## config.mk

```make
export PLATFORM = asap7
export DESIGN_NAME = lud2x2_ctrl
export DESIGN_NICKNAME = d
export VERILOG_FILES = /design/src/rtl/lud2x2_ctrl.sv
export SDC_FILE = /design/constraint.sdc
export NUM_CORES = 1
export LEC_CHECK = 0
export BUFFER_PORTS_ARGS = -buffer_cell BUFx2_ASAP7_75t_R
export CAP_MARGIN = 20
export CORE_MARGIN = 0.75
export CORE_UTILIZATION = 40
export CORNER = BC
export DETAILED_ROUTE_END_ITERATION = 16
export PLACE_DENSITY = 0.6
export SYNTH_ARGS = -nofsm -noshare
export SYNTH_HDL_FRONTEND = slang
export SYNTH_SLANG_ARGS = --single-unit
```

## constraint.sdc

```tcl
# times in ps, capacitances in fF
create_clock -name clk -period 1655 [get_ports clk]
set_input_delay 82.75 -clock clk [delete_from_list [all_inputs] [get_ports clk]]
set_output_delay 82.75 -clock clk [all_outputs]
set_load 1 [all_outputs]
```

## src/rtl/lud2x2_ctrl.sv

```systemverilog
// Sequenced 2x2 Doolittle LU controller: bit-serial restoring divider for l21,
// one multiply step for u22, saturating fixed-point results with err/sat status.
module lud2x2_ctrl #(
    parameter int unsigned W    = 8,
    parameter int unsigned FRAC = 4
) (
    input  logic             clk,
    input  logic             rst_n,
    input  logic             start,
    input  logic [4*W-1:0]   A,
    output logic             busy,
    output logic             done,
    output logic             err,
    output logic             sat,
    output logic [4*W-1:0]   L,
    output logic [4*W-1:0]   U
);

    localparam int unsigned DW = W + FRAC;
    localparam int unsigned W1 = W + 1;
    localparam int unsigned XW = 2 * W + 1;
    localparam int unsigned CW = $clog2(DW);

    localparam logic [CW-1:0] LAST_CNT  = CW'(DW - 1);
    localparam logic [DW-1:0] Q_POS_LIM = DW'((1 << (W - 1)) - 1);
    localparam logic [DW-1:0] Q_NEG_LIM = DW'(1 << (W - 1));
    localparam logic [W-1:0]  ONE_Q     = W'(1 << FRAC);
    localparam logic [W-1:0]  S_MAX     = W'((1 << (W - 1)) - 1);
    localparam logic [W-1:0]  S_MIN     = W'(1 << (W - 1));
    localparam logic signed [XW-1:0] U_HI = XW'((1 << (W - 1)) - 1);
    localparam logic signed [XW-1:0] U_LO = XW'(-(1 << (W - 1)));

    localparam logic [2:0] S_IDLE  = 3'd0;
    localparam logic [2:0] S_CHECK = 3'd1;
    localparam logic [2:0] S_DIV   = 3'd2;
    localparam logic [2:0] S_MUL   = 3'd3;
    localparam logic [2:0] S_DONE  = 3'd4;

    logic [2:0]              r_state;
    logic [2:0]              w_state_nxt;

    logic signed [W-1:0]     r_a11;
    logic signed [W-1:0]     r_a12;
    logic signed [W-1:0]     r_a21;
    logic signed [W-1:0]     r_a22;
    logic                    w_cap;

    logic [W-1:0]            r_rem;
    logic [DW-1:0]           r_dvd;
    logic [W:0]              r_dvs;
    logic [DW-1:0]           r_quo;
    logic                    r_neg;
    logic [CW-1:0]           r_cnt;
    logic [W-1:0]            w_rem_nxt;
    logic [DW-1:0]           w_dvd_nxt;
    logic [W:0]              w_dvs_nxt;
    logic [DW-1:0]           w_quo_nxt;
    logic                    w_neg_nxt;
    logic [CW-1:0]           w_cnt_nxt;

    logic                    r_busy;
    logic                    r_done;
    logic                    r_err;
    logic                    r_sat;
    logic [4*W-1:0]          r_l;
    logic [4*W-1:0]          r_u;
    logic                    w_busy_nxt;
    logic                    w_done_nxt;
    logic                    w_err_nxt;
    logic                    w_sat_nxt;
    logic [4*W-1:0]          w_l_nxt;
    logic [4*W-1:0]          w_u_nxt;

    // Operand magnitudes: W+1 bits so that -2^(W-1) has a representable magnitude
    logic [W:0]              w_a11_x;
    logic [W:0]              w_a21_x;
    logic [W:0]              w_dvs_init;
    logic [W:0]              w_abs_a21;
    logic [DW-1:0]           w_dvd_init;

    assign w_a11_x    = {r_a11[W-1], r_a11};
    assign w_a21_x    = {r_a21[W-1], r_a21};
    assign w_dvs_init = r_a11[W-1] ? (~w_a11_x + W1'(1)) : w_a11_x;
    assign w_abs_a21  = r_a21[W-1] ? (~w_a21_x + W1'(1)) : w_a21_x;
    assign w_dvd_init = DW'({w_abs_a21, {FRAC{1'b0}}});

    // One restoring-division step, shared by CHECK (first bit) and DIV (remaining bits)
    logic [W-1:0]            w_step_rem_in;
    logic [DW-1:0]           w_step_dvd_in;
    logic [W:0]              w_step_dvs_in;
    logic [W:0]              w_trial;
    logic [W:0]              w_diff;
    logic                    w_step_q;
    logic [W-1:0]            w_step_rem;
    logic [DW-1:0]           w_step_dvd;

    assign w_step_rem_in = (r_state == S_CHECK) ? '0 : r_rem;
    assign w_step_dvd_in = (r_state == S_CHECK) ? w_dvd_init : r_dvd;
    assign w_step_dvs_in = (r_state == S_CHECK) ? w_dvs_init : r_dvs;
    assign w_trial       = {w_step_rem_in, w_step_dvd_in[DW-1]};
    assign w_diff        = w_trial - w_step_dvs_in;
    assign w_step_q      = (w_trial >= w_step_dvs_in);
    assign w_step_rem    = w_step_q ? W'(w_diff) : W'(w_trial);
    assign w_step_dvd    = {w_step_dvd_in[DW-2:0], 1'b0};

    // Signed, saturated l21 from the unsigned quotient magnitude
    logic [W-1:0]            w_quo_lo;
    logic [W-1:0]            w_l21_raw;
    logic                    w_l21_ovf;
    logic [W-1:0]            w_l21;

    assign w_quo_lo  = r_quo[W-1:0];
    assign w_l21_raw = r_neg ? (~w_quo_lo + W'(1)) : w_quo_lo;
    assign w_l21_ovf = r_neg ? (r_quo > Q_NEG_LIM) : (r_quo > Q_POS_LIM);
    assign w_l21     = w_l21_ovf ? (r_neg ? S_MIN : S_MAX) : w_l21_raw;

    // u22 = a22 - floor(l21*a12 / 2^FRAC), evaluated wide then clipped to W bits
    logic signed [2*W-1:0]   w_l21_x;
    logic signed [2*W-1:0]   w_a12_x;
    logic signed [2*W-1:0]   w_prod;
    logic signed [2*W-1:0]   w_p;
    logic signed [XW-1:0]    w_p_x;
    logic signed [XW-1:0]    w_a22_x;
    logic signed [XW-1:0]    w_u22_full;
    logic                    w_u22_hi;
    logic                    w_u22_lo;
    logic [W-1:0]            w_u22;

    assign w_l21_x    = {{W{w_l21[W-1]}}, w_l21};
    assign w_a12_x    = {{W{r_a12[W-1]}}, r_a12};
    assign w_prod     = w_l21_x * w_a12_x;
    assign w_p        = w_prod >>> FRAC;
    assign w_p_x      = {w_p[2*W-1], w_p};
    assign w_a22_x    = {{(W + 1){r_a22[W-1]}}, r_a22};
    assign w_u22_full = w_a22_x - w_p_x;
    assign w_u22_hi   = (w_u22_full > U_HI);
    assign w_u22_lo   = (w_u22_full < U_LO);
    assign w_u22      = w_u22_hi ? S_MAX : (w_u22_lo ? S_MIN : w_u22_full[W-1:0]);

    always_ff @(posedge clk or negedge rst_n) begin
        if (!rst_n) begin
            r_state <= S_IDLE;
        end else begin
            r_state <= w_state_nxt;
        end
    end

    // Next-state and next-value logic for every register of the controller
    always_comb begin
        w_state_nxt = r_state;
        w_cap       = 1'b0;
        w_rem_nxt   = r_rem;
        w_dvd_nxt   = r_dvd;
        w_dvs_nxt   = r_dvs;
        w_quo_nxt   = r_quo;
        w_neg_nxt   = r_neg;
        w_cnt_nxt   = r_cnt;
        w_busy_nxt  = r_busy;
        w_done_nxt  = 1'b0;
        w_err_nxt   = r_err;
        w_sat_nxt   = r_sat;
        w_l_nxt     = r_l;
        w_u_nxt     = r_u;

        case (r_state)
            S_IDLE: begin
                if (start) begin
                    w_cap       = 1'b1;
                    w_busy_nxt  = 1'b1;
                    w_err_nxt   = 1'b0;
                    w_sat_nxt   = 1'b0;
                    w_state_nxt = S_CHECK;
                end
            end
            S_CHECK: begin
                if (r_a11 == '0) begin
                    w_err_nxt   = 1'b1;
                    w_l_nxt     = '0;
                    w_u_nxt     = '0;
                    w_state_nxt = S_DONE;
                end else begin
                    // The MSB quotient bit is resolved here so total latency stays 2+W+FRAC
                    w_rem_nxt   = w_step_rem;
                    w_dvd_nxt   = w_step_dvd;
                    w_dvs_nxt   = w_dvs_init;
                    w_quo_nxt   = {{(DW - 1){1'b0}}, w_step_q};
                    w_neg_nxt   = r_a11[W-1] ^ r_a21[W-1];
                    w_cnt_nxt   = CW'(1);
                    w_state_nxt = S_DIV;
                end
            end
            S_DIV: begin
                w_rem_nxt = w_step_rem;
                w_dvd_nxt = w_step_dvd;
                w_quo_nxt = {r_quo[DW-2:0], w_step_q};
                w_cnt_nxt = r_cnt + CW'(1);
                if (r_cnt == LAST_CNT) begin
                    w_state_nxt = S_MUL;
                end
            end
            S_MUL: begin
                w_l_nxt     = {ONE_Q, {W{1'b0}}, w_l21, ONE_Q};
                w_u_nxt     = {r_a11, r_a12, {W{1'b0}}, w_u22};
                w_sat_nxt   = w_l21_ovf | w_u22_hi | w_u22_lo;
                w_state_nxt = S_DONE;
            end
            S_DONE: begin
                w_done_nxt  = 1'b1;
                w_busy_nxt  = 1'b0;
                w_state_nxt = S_IDLE;
            end
            default: begin
                w_state_nxt = S_IDLE;
            end
        endcase
    end

    always_ff @(posedge clk or negedge rst_n) begin
        if (!rst_n) begin
            r_a11 <= '0;
            r_a12 <= '0;
            r_a21 <= '0;
            r_a22 <= '0;
        end else if (w_cap) begin
            r_a11 <= A[4*W-1:3*W];
            r_a12 <= A[3*W-1:2*W];
            r_a21 <= A[2*W-1:W];
            r_a22 <= A[W-1:0];
        end
    end

    always_ff @(posedge clk or negedge rst_n) begin
        if (!rst_n) begin
            r_rem  <= '0;
            r_dvd  <= '0;
            r_dvs  <= '0;
            r_quo  <= '0;
            r_neg  <= 1'b0;
            r_cnt  <= '0;
            r_busy <= 1'b0;
            r_done <= 1'b0;
            r_err  <= 1'b0;
            r_sat  <= 1'b0;
            r_l    <= '0;
            r_u    <= '0;
        end else begin
            r_rem  <= w_rem_nxt;
            r_dvd  <= w_dvd_nxt;
            r_dvs  <= w_dvs_nxt;
            r_quo  <= w_quo_nxt;
            r_neg  <= w_neg_nxt;
            r_cnt  <= w_cnt_nxt;
            r_busy <= w_busy_nxt;
            r_done <= w_done_nxt;
            r_err  <= w_err_nxt;
            r_sat  <= w_sat_nxt;
            r_l    <= w_l_nxt;
            r_u    <= w_u_nxt;
        end
    end

    assign busy = r_busy;
    assign done = r_done;
    assign err  = r_err;
    assign sat  = r_sat;
    assign L    = r_l;
    assign U    = r_u;

endmodule
```

# Word-level counts from Yosys, hierarchy flattened
# Index checks and enable logic that the tools add are counted.
# word_totals
ff_bits,149
inputBits,35
out_inout_bits,68
wordCells,95
# classes
addsub,6
multipliers,1
order_cmp,5
n_eq_ne,9
mux,36
bitwise,7
n_reduce_logical,14
# ops
cell,count
32-bit one-hot mux with 2 select lines,2
8-bit two-way mux,9
12-bit one-hot mux with 2 select lines,2
12-bit two-way mux,3
32-bit two-way mux,1
9-bit two-way mux,2
8-bit by 1-bit adder with 8-bit output (second input constant),2
8-bit by 8-bit multiplier with 16-bit output,1
8-bit NOT,2
8-bit one-hot mux with 2 select lines,1
13-bit by 8-bit > comparator with 1-bit output (second input constant),1
13-bit by 8-bit less-than comparator with 1-bit output (second input constant),1
8-bit by 12-bit subtractor with 13-bit output,1
12-bit by 7-bit > comparator with 1-bit output (second input constant),1
12-bit by 8-bit > comparator with 1-bit output (second input constant),1
3-bit one-hot mux with 4 select lines,1
2-bit AND reduction,6
2-bit nonzero test,5
9-bit by 1-bit adder with 9-bit output (second input constant),1
9-bit greater-or-equal comparator,1
3-bit two-way mux,3
9-bit NOT,1
8-bit logical NOT,1
4-bit one-hot mux with 2 select lines,1
other kinds (16),28

# Depth between registers and ports, before layout
# Gate-level depths: netlist of run 1.
# depth
ltp_word,10
mapped_depth,34
depth_no_buf,30

# Least setup slack after synthesis of run 1
# No wires, ideal clock.
# synth_timing
path_kind,register to register
startpoint,register r_quo[2]
endpoint,register r_u[0] (netlist: U[0])
setup_ps,14.8
arrival_time_ps,757.8
t_required_ps,1640.2
slack_ps,882.4
stages_incl_launch_ff,31
n_path_buf,3
synth_period_minus_slack_ps,772.6
path_cell_list,DFFASRHQNx1 -> AND5x2 -> AND4x1 -> OR2x2 -> BUFx6f -> AOI21x1 -> BUFx2 -> OR2x2 -> FAx1 -> XOR2x2 -> FAx1 -> INVx1 -> FAx1 -> FAx1 -> XOR2x2 -> XNOR2x2 -> FAx1 -> INVx1 -> FAx1 -> INVx1 -> OR3x1 -> NAND2x1 -> OA33x2 -> NOR3x1 -> OA21x2 -> NAND3x1 -> OAI21x1 -> OA211x2 -> BUFx6f -> NOR2x1 -> AO221x2
# synth_via
elab_chain_len,10
word_cells_on_any_way,14
classes_between,2 x add/sub; 1 x mul; 4 x order compare; 6 x mux; 1 x bitwise
# synth_lines
element,line,rtl
from (decl),51,logic [DW-1:0] r_quo;
from (signal assigned),250,r_quo <= w_quo_nxt;
8-bit NOT,113,assign w_l21_raw = r_neg ? (~w_quo_lo + W'(1)) : w_quo_lo;
8-bit by 1-bit adder with 8-bit output,113,
8-bit two-way mux,113,
8-bit two-way mux *,115,assign w_l21 = w_l21_ovf ? (r_neg ? S_MIN : S_MAX) : w_l21_raw;
8-bit by 8-bit multiplier with 16-bit output *,131,assign w_prod = w_l21_x * w_a12_x;
8-bit by 12-bit subtractor with 13-bit output *,135,assign w_u22_full = w_a22_x - w_p_x;
13-bit by 8-bit less-than comparator with 1-bit output,137,assign w_u22_lo = (w_u22_full < U_LO);
8-bit two-way mux,138,assign w_u22 = w_u22_hi ? S_MAX : (w_u22_lo ? S_MIN : w_u22_full[W-1:0]);
8-bit two-way mux *,138,
32-bit one-hot mux with 2 select lines *,165,case (r_state)
to (signal assigned),258,r_u <= w_u_nxt;
to (decl),66,logic [4*W-1:0] r_u;
# Mark *: on every way between the ends. The rest lies on a longest branch, timed or not.
# A chain may end at the register's enable or synchronous reset.

# Worst setup path after layout of run 1
# layout_timing
startpoint,register r_neg
endpoint,register r_u[5] (netlist: U[5])
# layout_via
elab_chain_len,8
word_cells_on_any_way,11
classes_between,1 x add/sub; 1 x mul; 2 x order compare; 7 x mux
# layout_lines
element,line,rtl
from (decl),52,logic r_neg;
from (signal assigned),251,r_neg <= w_neg_nxt;
"8-bit two-way mux, or another cell as far along",113,
8-bit two-way mux *,115,
8-bit by 8-bit multiplier with 16-bit output *,131,
8-bit by 12-bit subtractor with 13-bit output *,135,
13-bit by 8-bit less-than comparator with 1-bit output,137,
8-bit two-way mux,138,
8-bit two-way mux *,138,
32-bit one-hot mux with 2 select lines *,165,
# Marks and branches as above.

==> results.sh, run 1 <==
export IMPL_num_vias=9118
export IMPL_wl_mm=2.57
export IMPL_grt_use_m4=0.0124
export IMPL_dieArea_um2=399
export IMPL_initial_core_util=0.403
export IMPL_drive_gt1_frac=0.268
export IMPL_synth_flop_cell="DFFASRHQNx1"
export IMPL_route_detailed_drc=0
export IMPL_arrival_ps=868
export IMPL_root_buffer="BUFx4"
export IMPL_rr_worst_depth=27
export IMPL_rows=68
export IMPL_holdCritPathClass="in -> reg"
export IMPL_stdcell_area_um2=148
export IMPL_syn_mean_instance_area_um2=0.133
export IMPL_path_clk_slew_ps=28
export IMPL_antenna_left=0
export IMPL_syn_area_um2=137
export IMPL_cp_end_kind="flop"
export IMPL_fp_dieW_um=20.0
export IMPL_slew_headroom=0.354
export IMPL_skew_ps=5.09
export IMPL_rsz0062_at_grt="no"
export IMPL_routabilityCongestion=0.556
export IMPL_slew_violations=0
export IMPL_post_synth_top_area_cell="DFFASRHQNx1"
export IMPL_outcome="finished, final reports clean"
export IMPL_area_growth_synth_to_final_pct=8.10
export IMPL_grt_overflow=0
export IMPL_grt_pass1_wl_mm=4.22
export IMPL_placed_cell_area_um2=145
export IMPL_setup_viol=0
export IMPL_synth_distinct_cells=47
export IMPL_worst_slew_pin_slew_ps=207
export IMPL_grt_util_m3=0.174
export IMPL_hpwl_mm=1.97
export IMPL_finalSetupTns_ps=0
export IMPL_first_iter_violations=262
export IMPL_synth_area_leaders="DFFASRHQNx1, FAx1, XNOR2x2, NOR2x1, AO21x1"
export IMPL_final_nets=1246
export IMPL_timing_rr_start="r_neg"
export IMPL_synthCells=1029
export IMPL_cts_hold_buf=0
export IMPL_min_path_cells=2
export IMPL_cap_violations=0
export IMPL_hold_viol=0
export IMPL_grtUsageTotal=0.0795
export IMPL_crit_type="reg -> reg"
export IMPL_synth_seq_cells=112
export IMPL_h_tree_depth=3
export IMPL_place_ws_ps=832
export IMPL_io_pins=103
export IMPL_post_drt_via_cell_ratio=6.99
export IMPL_critPathLaunchType="flop"
export IMPL_gr_max_usage_layer="M2"
export IMPL_firstDrtPassIters=4
export IMPL_cts_sinks=112
export IMPL_clk_latency_ps=54
export IMPL_grt_pass1_vias=8643
export IMPL_final_setup_worst_slack_ps=827
export IMPL_postLayoutCoreUtil=0.436
export IMPL_numCtsBuffers=9
export IMPL_coreArea_um2=339
export IMPL_critPathLaunch="r_neg"
export IMPL_path_max_fanout=11
export IMPL_required_ps=1696
export IMPL_cts_tree="done"
export IMPL_port_buffers=72
export IMPL_postSynth_asyncResetShare=1.00
export IMPL_m2_usage=0.179
export IMPL_yosysTopAreaCellShare=0.311
export IMPL_hold_start="A[8]"
export IMPL_postCtsSetupRepairBufs=0
export IMPL_period_share=0.500
export IMPL_wire_per_inst_um=1.97
export IMPL_min_period_ps=828
export IMPL_ctsResizeCount=0
export IMPL_clockBufferDepth=2
export IMPL_yosysWarnings=1
export IMPL_fp_dieH_um=20.0
export IMPL_antenna_cells=0
export IMPL_grt_start_max_net_pins=70
export IMPL_max_freq_mhz=1210
export IMPL_ys_seq_area_frac=0.311
## cell usage in the layout, fill, tap and decap left out, types with 3 or more instances in the layout
| cell | count |
|---|---|
| XOR2x2 | 26 |
| INVx5 | 3 |
| AO221x2 | 3 |
| OR3x1 | 38 |
| NOR2x1 | 80 |
| NAND2x1 | 34 |
| XNOR2x2 | 47 |
| OAI22x1 | 30 |
| AND2x2 | 42 |
| OA31x2 | 3 |
| AOI221x1 | 3 |
| INVx1 | 141 |
| OR2x2 | 27 |
| DFFASRHQNx1 | 112 |
| AO21x1 | 78 |
| AO22x1 | 3 |
| TIELOx1 | 30 |
| AOI211x1 | 9 |
| OA21x2 | 30 |
| AND4x1 | 9 |
| AO31x2 | 3 |
| AOI22x1 | 3 |
| AOI21x1 | 25 |
| BUFx2 | 72 |
| XNOR2x1 | 4 |
| BUFx4 | 9 |
| FAx1 | 47 |
| AO211x2 | 4 |
| TIEHIx1 | 112 |
| OAI21x1 | 29 |
| AO221x1 | 6 |
| AO32x1 | 3 |
| OA211x2 | 16 |
| MAJx2 | 11 |
| BUFx3 | 4 |
| OR4x1 | 8 |
| AND3x1 | 37 |
| NOR3x1 | 7 |
## per-layer routing
| metal | wire [µm] | vias to the layer above |
|---|---|---|
| M2 | 986 | 5281 |
| M5 | 66 | 0 |
| M4 | 119 | 95 |
| M6 | 0 | 0 |
| M1 | - | 3388 |
| M3 | 1400 | 354 |
| M7 | 0 | - |
## stage by stage
step / hold WS [ps] / std cells
after floorplan: 36.2 / 1169
after global placement: 37.5 / 1288
after detailed placement: 38.4 / 1288
after CTS: 37.0 / 1304
after global routing: 34.9 / 1305
final: 38.4 / 1305
## sequential cells by signal, summed over array words and instances (netlist names)
register,flops
r_cnt,4
r_a12,8
L,9
r_rem,8
r_a22,8
busy,1
r_a11,8
r_quo,12
r_dvd,7
sat,1
done,1
r_dvs,8
err,1
r_a21,8
r_neg,1
U,24
r_state,3
## worst paths after layout
path	endpoint	slack, ps
setup / recovery	U[5]	827
hold / removal	r_a21[0]	38
setup reg to reg	U[5]	827
hold reg to reg	r_dvd[5]	39
max in group asynchronous	r_a22[4]	1484
min in group asynchronous	r_a11[5]	50
## cell usage after synthesis (all sizes together), types with 4 or more instances
master	count
INV	141
DFFASRHQN	112
BUF	93
NOR2	80
AO21	79
XNOR2	51
FA	47
AND2	42
OR3	38
AND3	37
NAND2	34
OA21	30
OAI22	30
OAI21	29
OR2	28
XOR2	28
AOI21	25
OA211	16
MAJ	11
AND4	9
AO221	9
AOI211	9
OR4	8
NOR3	7
AND5	4
AO211	4
## layout make-up
type | count | area [µm²]
fill | 1802 | 191
sequential | 112 | 42.5
multi-input combinational | 681 | 80.9
tie | 142 | 6.21
tap | 136 | 3.97
clock buffer | 9 | 0.919
timing repair buffer | 77 | 5.92
inverter | 141 | 6.17
clock inverter | 7 | 1.18
## cell families (layout without fill, tap and decap cells)
family          count (synthesis)  count (layout)  synth area share
xor+xnor                       79              79            0.0934
buf+inv                       234             234            0.0967
compound gates                253             253             0.220
simple gates                  291             291             0.197
flops                         112             112             0.311
other cells                     2             142          0.000640
fa+ha+maj                      58              58            0.0808
## worst max-delay path, cell delays in order, from the launching register on
cell and delay (ps):
DFFASRHQNx1 72, INVx1 30, AND4x1 34, OR2x2 29, AOI21x1 37, OR2x2 31, FAx1 41, FAx1 35
INVx1 15, FAx1 31, INVx1 15, FAx1 94, XOR2x2 41, XNOR2x2 27, FAx1 24, INVx1 14
FAx1 30, INVx1 14, OR3x1 24, NAND2x1 8, OA33x2 21, NOR3x1 19, OA21x2 25, NAND3x1 14
OAI21x1 9, OA211x2 35, NOR2x1 13, AO221x2 26
Power of run 1 is left out: the tool's default activity adds up to more than one toggle a clock period on the data nets, which glitch-free logic cannot reach.
==> inputs of run 2 (changes only) <==
ABC_AREA = 1   (was unset)
PLACE_DENSITY = 0.62   (was 0.6)
clock period = 760 ps   (was 1655 ps; I/O delays follow)
==> results.sh, run 2 <==
export IMPL_outcome="finished, final reports clean"
export IMPL_synth_seq_cells=112
export IMPL_skew_ps=6.80
export IMPL_path_clk_slew_ps=24
export IMPL_drive_gt1_frac=0.225
export IMPL_grt_use_m4=0.0194
export IMPL_yosysWarnings=1
export IMPL_initial_core_util=0.407
export IMPL_layout_common_cells="INVx1, DFFASRHQNx1, TIEHIx1"
export IMPL_antenna_left=0
export IMPL_yosysTopAreaCellShare=0.314
export IMPL_grt_start_max_net_pins=58
export IMPL_cap_violations=0
export IMPL_cts_sinks=112
export IMPL_m2_usage=0.209
export IMPL_crit_type="reg -> reg"
export IMPL_coreArea_um2=332
export IMPL_slew_headroom=0.166
export IMPL_slew_violations=0
export IMPL_synth_flop_cell="DFFASRHQNx1"
export IMPL_io_pins=103
export IMPL_timing_rr_start="r_quo[3]"
export IMPL_fill_cells=1812
export IMPL_syn_area_um2=135
export IMPL_critPathLaunch="r_quo[3]"
export IMPL_synth_most_common_cell="INVx1"
export IMPL_period_share=0.941
export IMPL_worstReg2RegEnd="U[3]"
export IMPL_largest_register_ffs=24
export IMPL_port_buffers=72
export IMPL_routabilityCongestion=0.549
export IMPL_holdCritPathClass="in -> async"
export IMPL_max_freq_mhz=1400
export IMPL_h_tree_depth=3
export IMPL_grtUsageTotal=0.0863
export IMPL_rows=67
export IMPL_dieArea_um2=395
export IMPL_fp_dieH_um=19.9
export IMPL_postCtsSetupRepairBufs=0
export IMPL_clockBufferDepth=2
export IMPL_ctsResizeCount=0
export IMPL_firstDrtPassIters=4
export IMPL_arrival_ps=755
export IMPL_worst_slew_pin_slew_ps=267
export IMPL_wire_per_inst_um=1.94
export IMPL_post_synth_top_area_cell="DFFASRHQNx1"
export IMPL_rsz0062_at_grt="no"
export IMPL_post_drt_via_cell_ratio=6.74
export IMPL_seq_area_um2=42.5
export IMPL_finalSetupTns_ps=0
export IMPL_rrSetupSlack_ps=45
export IMPL_synth_area_leaders="DFFASRHQNx1, FAx1, AO21x1, INVx1, XOR2x2"
export IMPL_grt_util_m3=0.172
export IMPL_rr_worst_depth=32
export IMPL_grt_pass1_wl_mm=4.32
export IMPL_cpPeakStageDelay_ps=57
export IMPL_cp_end_kind="flop"
export IMPL_hold_viol=0
export IMPL_hpwl_mm=2.06
export IMPL_num_vias=9327
export IMPL_cts_tree="done"
export IMPL_final_common_cell="INVx1"
export IMPL_root_buffer="BUFx4"
export IMPL_syn_mean_instance_area_um2=0.125
export IMPL_area_growth_synth_to_final_pct=9.73
export IMPL_numCtsBuffers=9
export IMPL_clk_latency_ps=56
export IMPL_route_detailed_drc=0
export IMPL_setup_viol=0
export IMPL_slowest_stage="DFFASRHQNx1"
export IMPL_final_nets=1327
export IMPL_fp_dieW_um=19.9
export IMPL_endpoint="U[3]"
export IMPL_synthCells=1078
export IMPL_multi_input_area_um2=78.0
export IMPL_synth_common_cells="INVx1, DFFASRHQNx1, AO21x1"
export IMPL_grt_overflow=0
export IMPL_postSynth_asyncResetShare=1.00
export IMPL_grt_pass1_vias=8664
export IMPL_first_iter_violations=196
export IMPL_wl_mm=2.68
export IMPL_min_period_ps=715
export IMPL_required_ps=800
export IMPL_synth_distinct_cells=39
export IMPL_ys_seq_area_frac=0.314
export IMPL_antenna_cells=0
export IMPL_critPathLaunchType="flop"
export IMPL_gr_max_usage_layer="M2"
export IMPL_path_max_fanout=9
export IMPL_cts_hold_buf=5
## run 2: cell types whose count changed after synthesis, sizes merged, moves of 23 or more
cell | before | now
INV | 141 | 203
NAND2 | 34 | 76
XNOR2 | 51 | 9
OR3 | 38 | 1
AO32 | 3 | 38
OAI22 | 30 | 2
OR2 | 28 | 4
XOR2 | 28 | 52
NOR2 | 80 | 103
## run 2: how the worst min path moves through the flow
stage               startpoint  endpoint  slack [ps]  cells after the start
floorplan                rst_n     L[10]          21                      0
global placement      r_dvd[6]  r_dvd[6]          40                      1
detailed placement    r_dvd[6]  r_dvd[6]          40                      1
CTS                      A[31]  r_a11[7]        0.01                      3
global route              A[5]  r_a22[5]         0.4                      3
finish                   rst_n  r_a22[3]           2                      1
## run 2: cell families (layout without fill, tap and decap cells)
logic type,Yosys count,after routing,synth area share
AO/OA/AOI/OAI,254,254,0.200
XOR/XNOR,61,61,0.0724
adder cells (fa/ha/maj),53,53,0.0768
buffers and inverters,274,306,0.108
flip-flops,112,112,0.314
other,2,142,0.000647
AND/OR/NAND/NOR,322,322,0.228
## run 2: metrics by stage
step / std cells / utilization / hold slack [ps] / worst slack, ps / cell area (µm²)
after detailed placement: 1356 / 0.437 / 39.6 / 45.6 / 145
after CTS: 1377 / 0.445 / 0.0141 / 42.4 / 148
after global routing: 1384 / 0.446 / 0.353 / 13.4 / 148
after global placement: 1356 / 0.437 / 39.5 / 54.9 / 145
after floorplan: 1218 / - / 21.1 / 78.3 / 141
final: 1384 / 0.446 / 1.67 / 44.5 / 148
## run 2: cell type report
type / instances / area share
multi-input combinational: 690 / 0.526
sequential: 112 / 0.286
inverter: 203 / 0.0612
timing repair buffer: 87 / 0.0431
tie: 142 / 0.0419
tap: 134 / 0.0263
clock buffer: 12 / 0.00944
clock inverter: 4 / 0.00551
## run 2: critical path, delay by kind of cell, from the launching register on
family          cells  cell delay (ps)
compound gates      6              125
fa+ha+maj           8              198
buf+inv             6               83
flops               1               57
simple gates       10              167
xor+xnor            2               65
## run 2: routing by layer
metal  vias up  routed length, µm
M2        5320               1080
M7           -                  0
M6           0                  0
M4          82                190
M3         430               1340
M5           0                 72
M1        3495                  -
Power of run 2 is left out for the same reason.
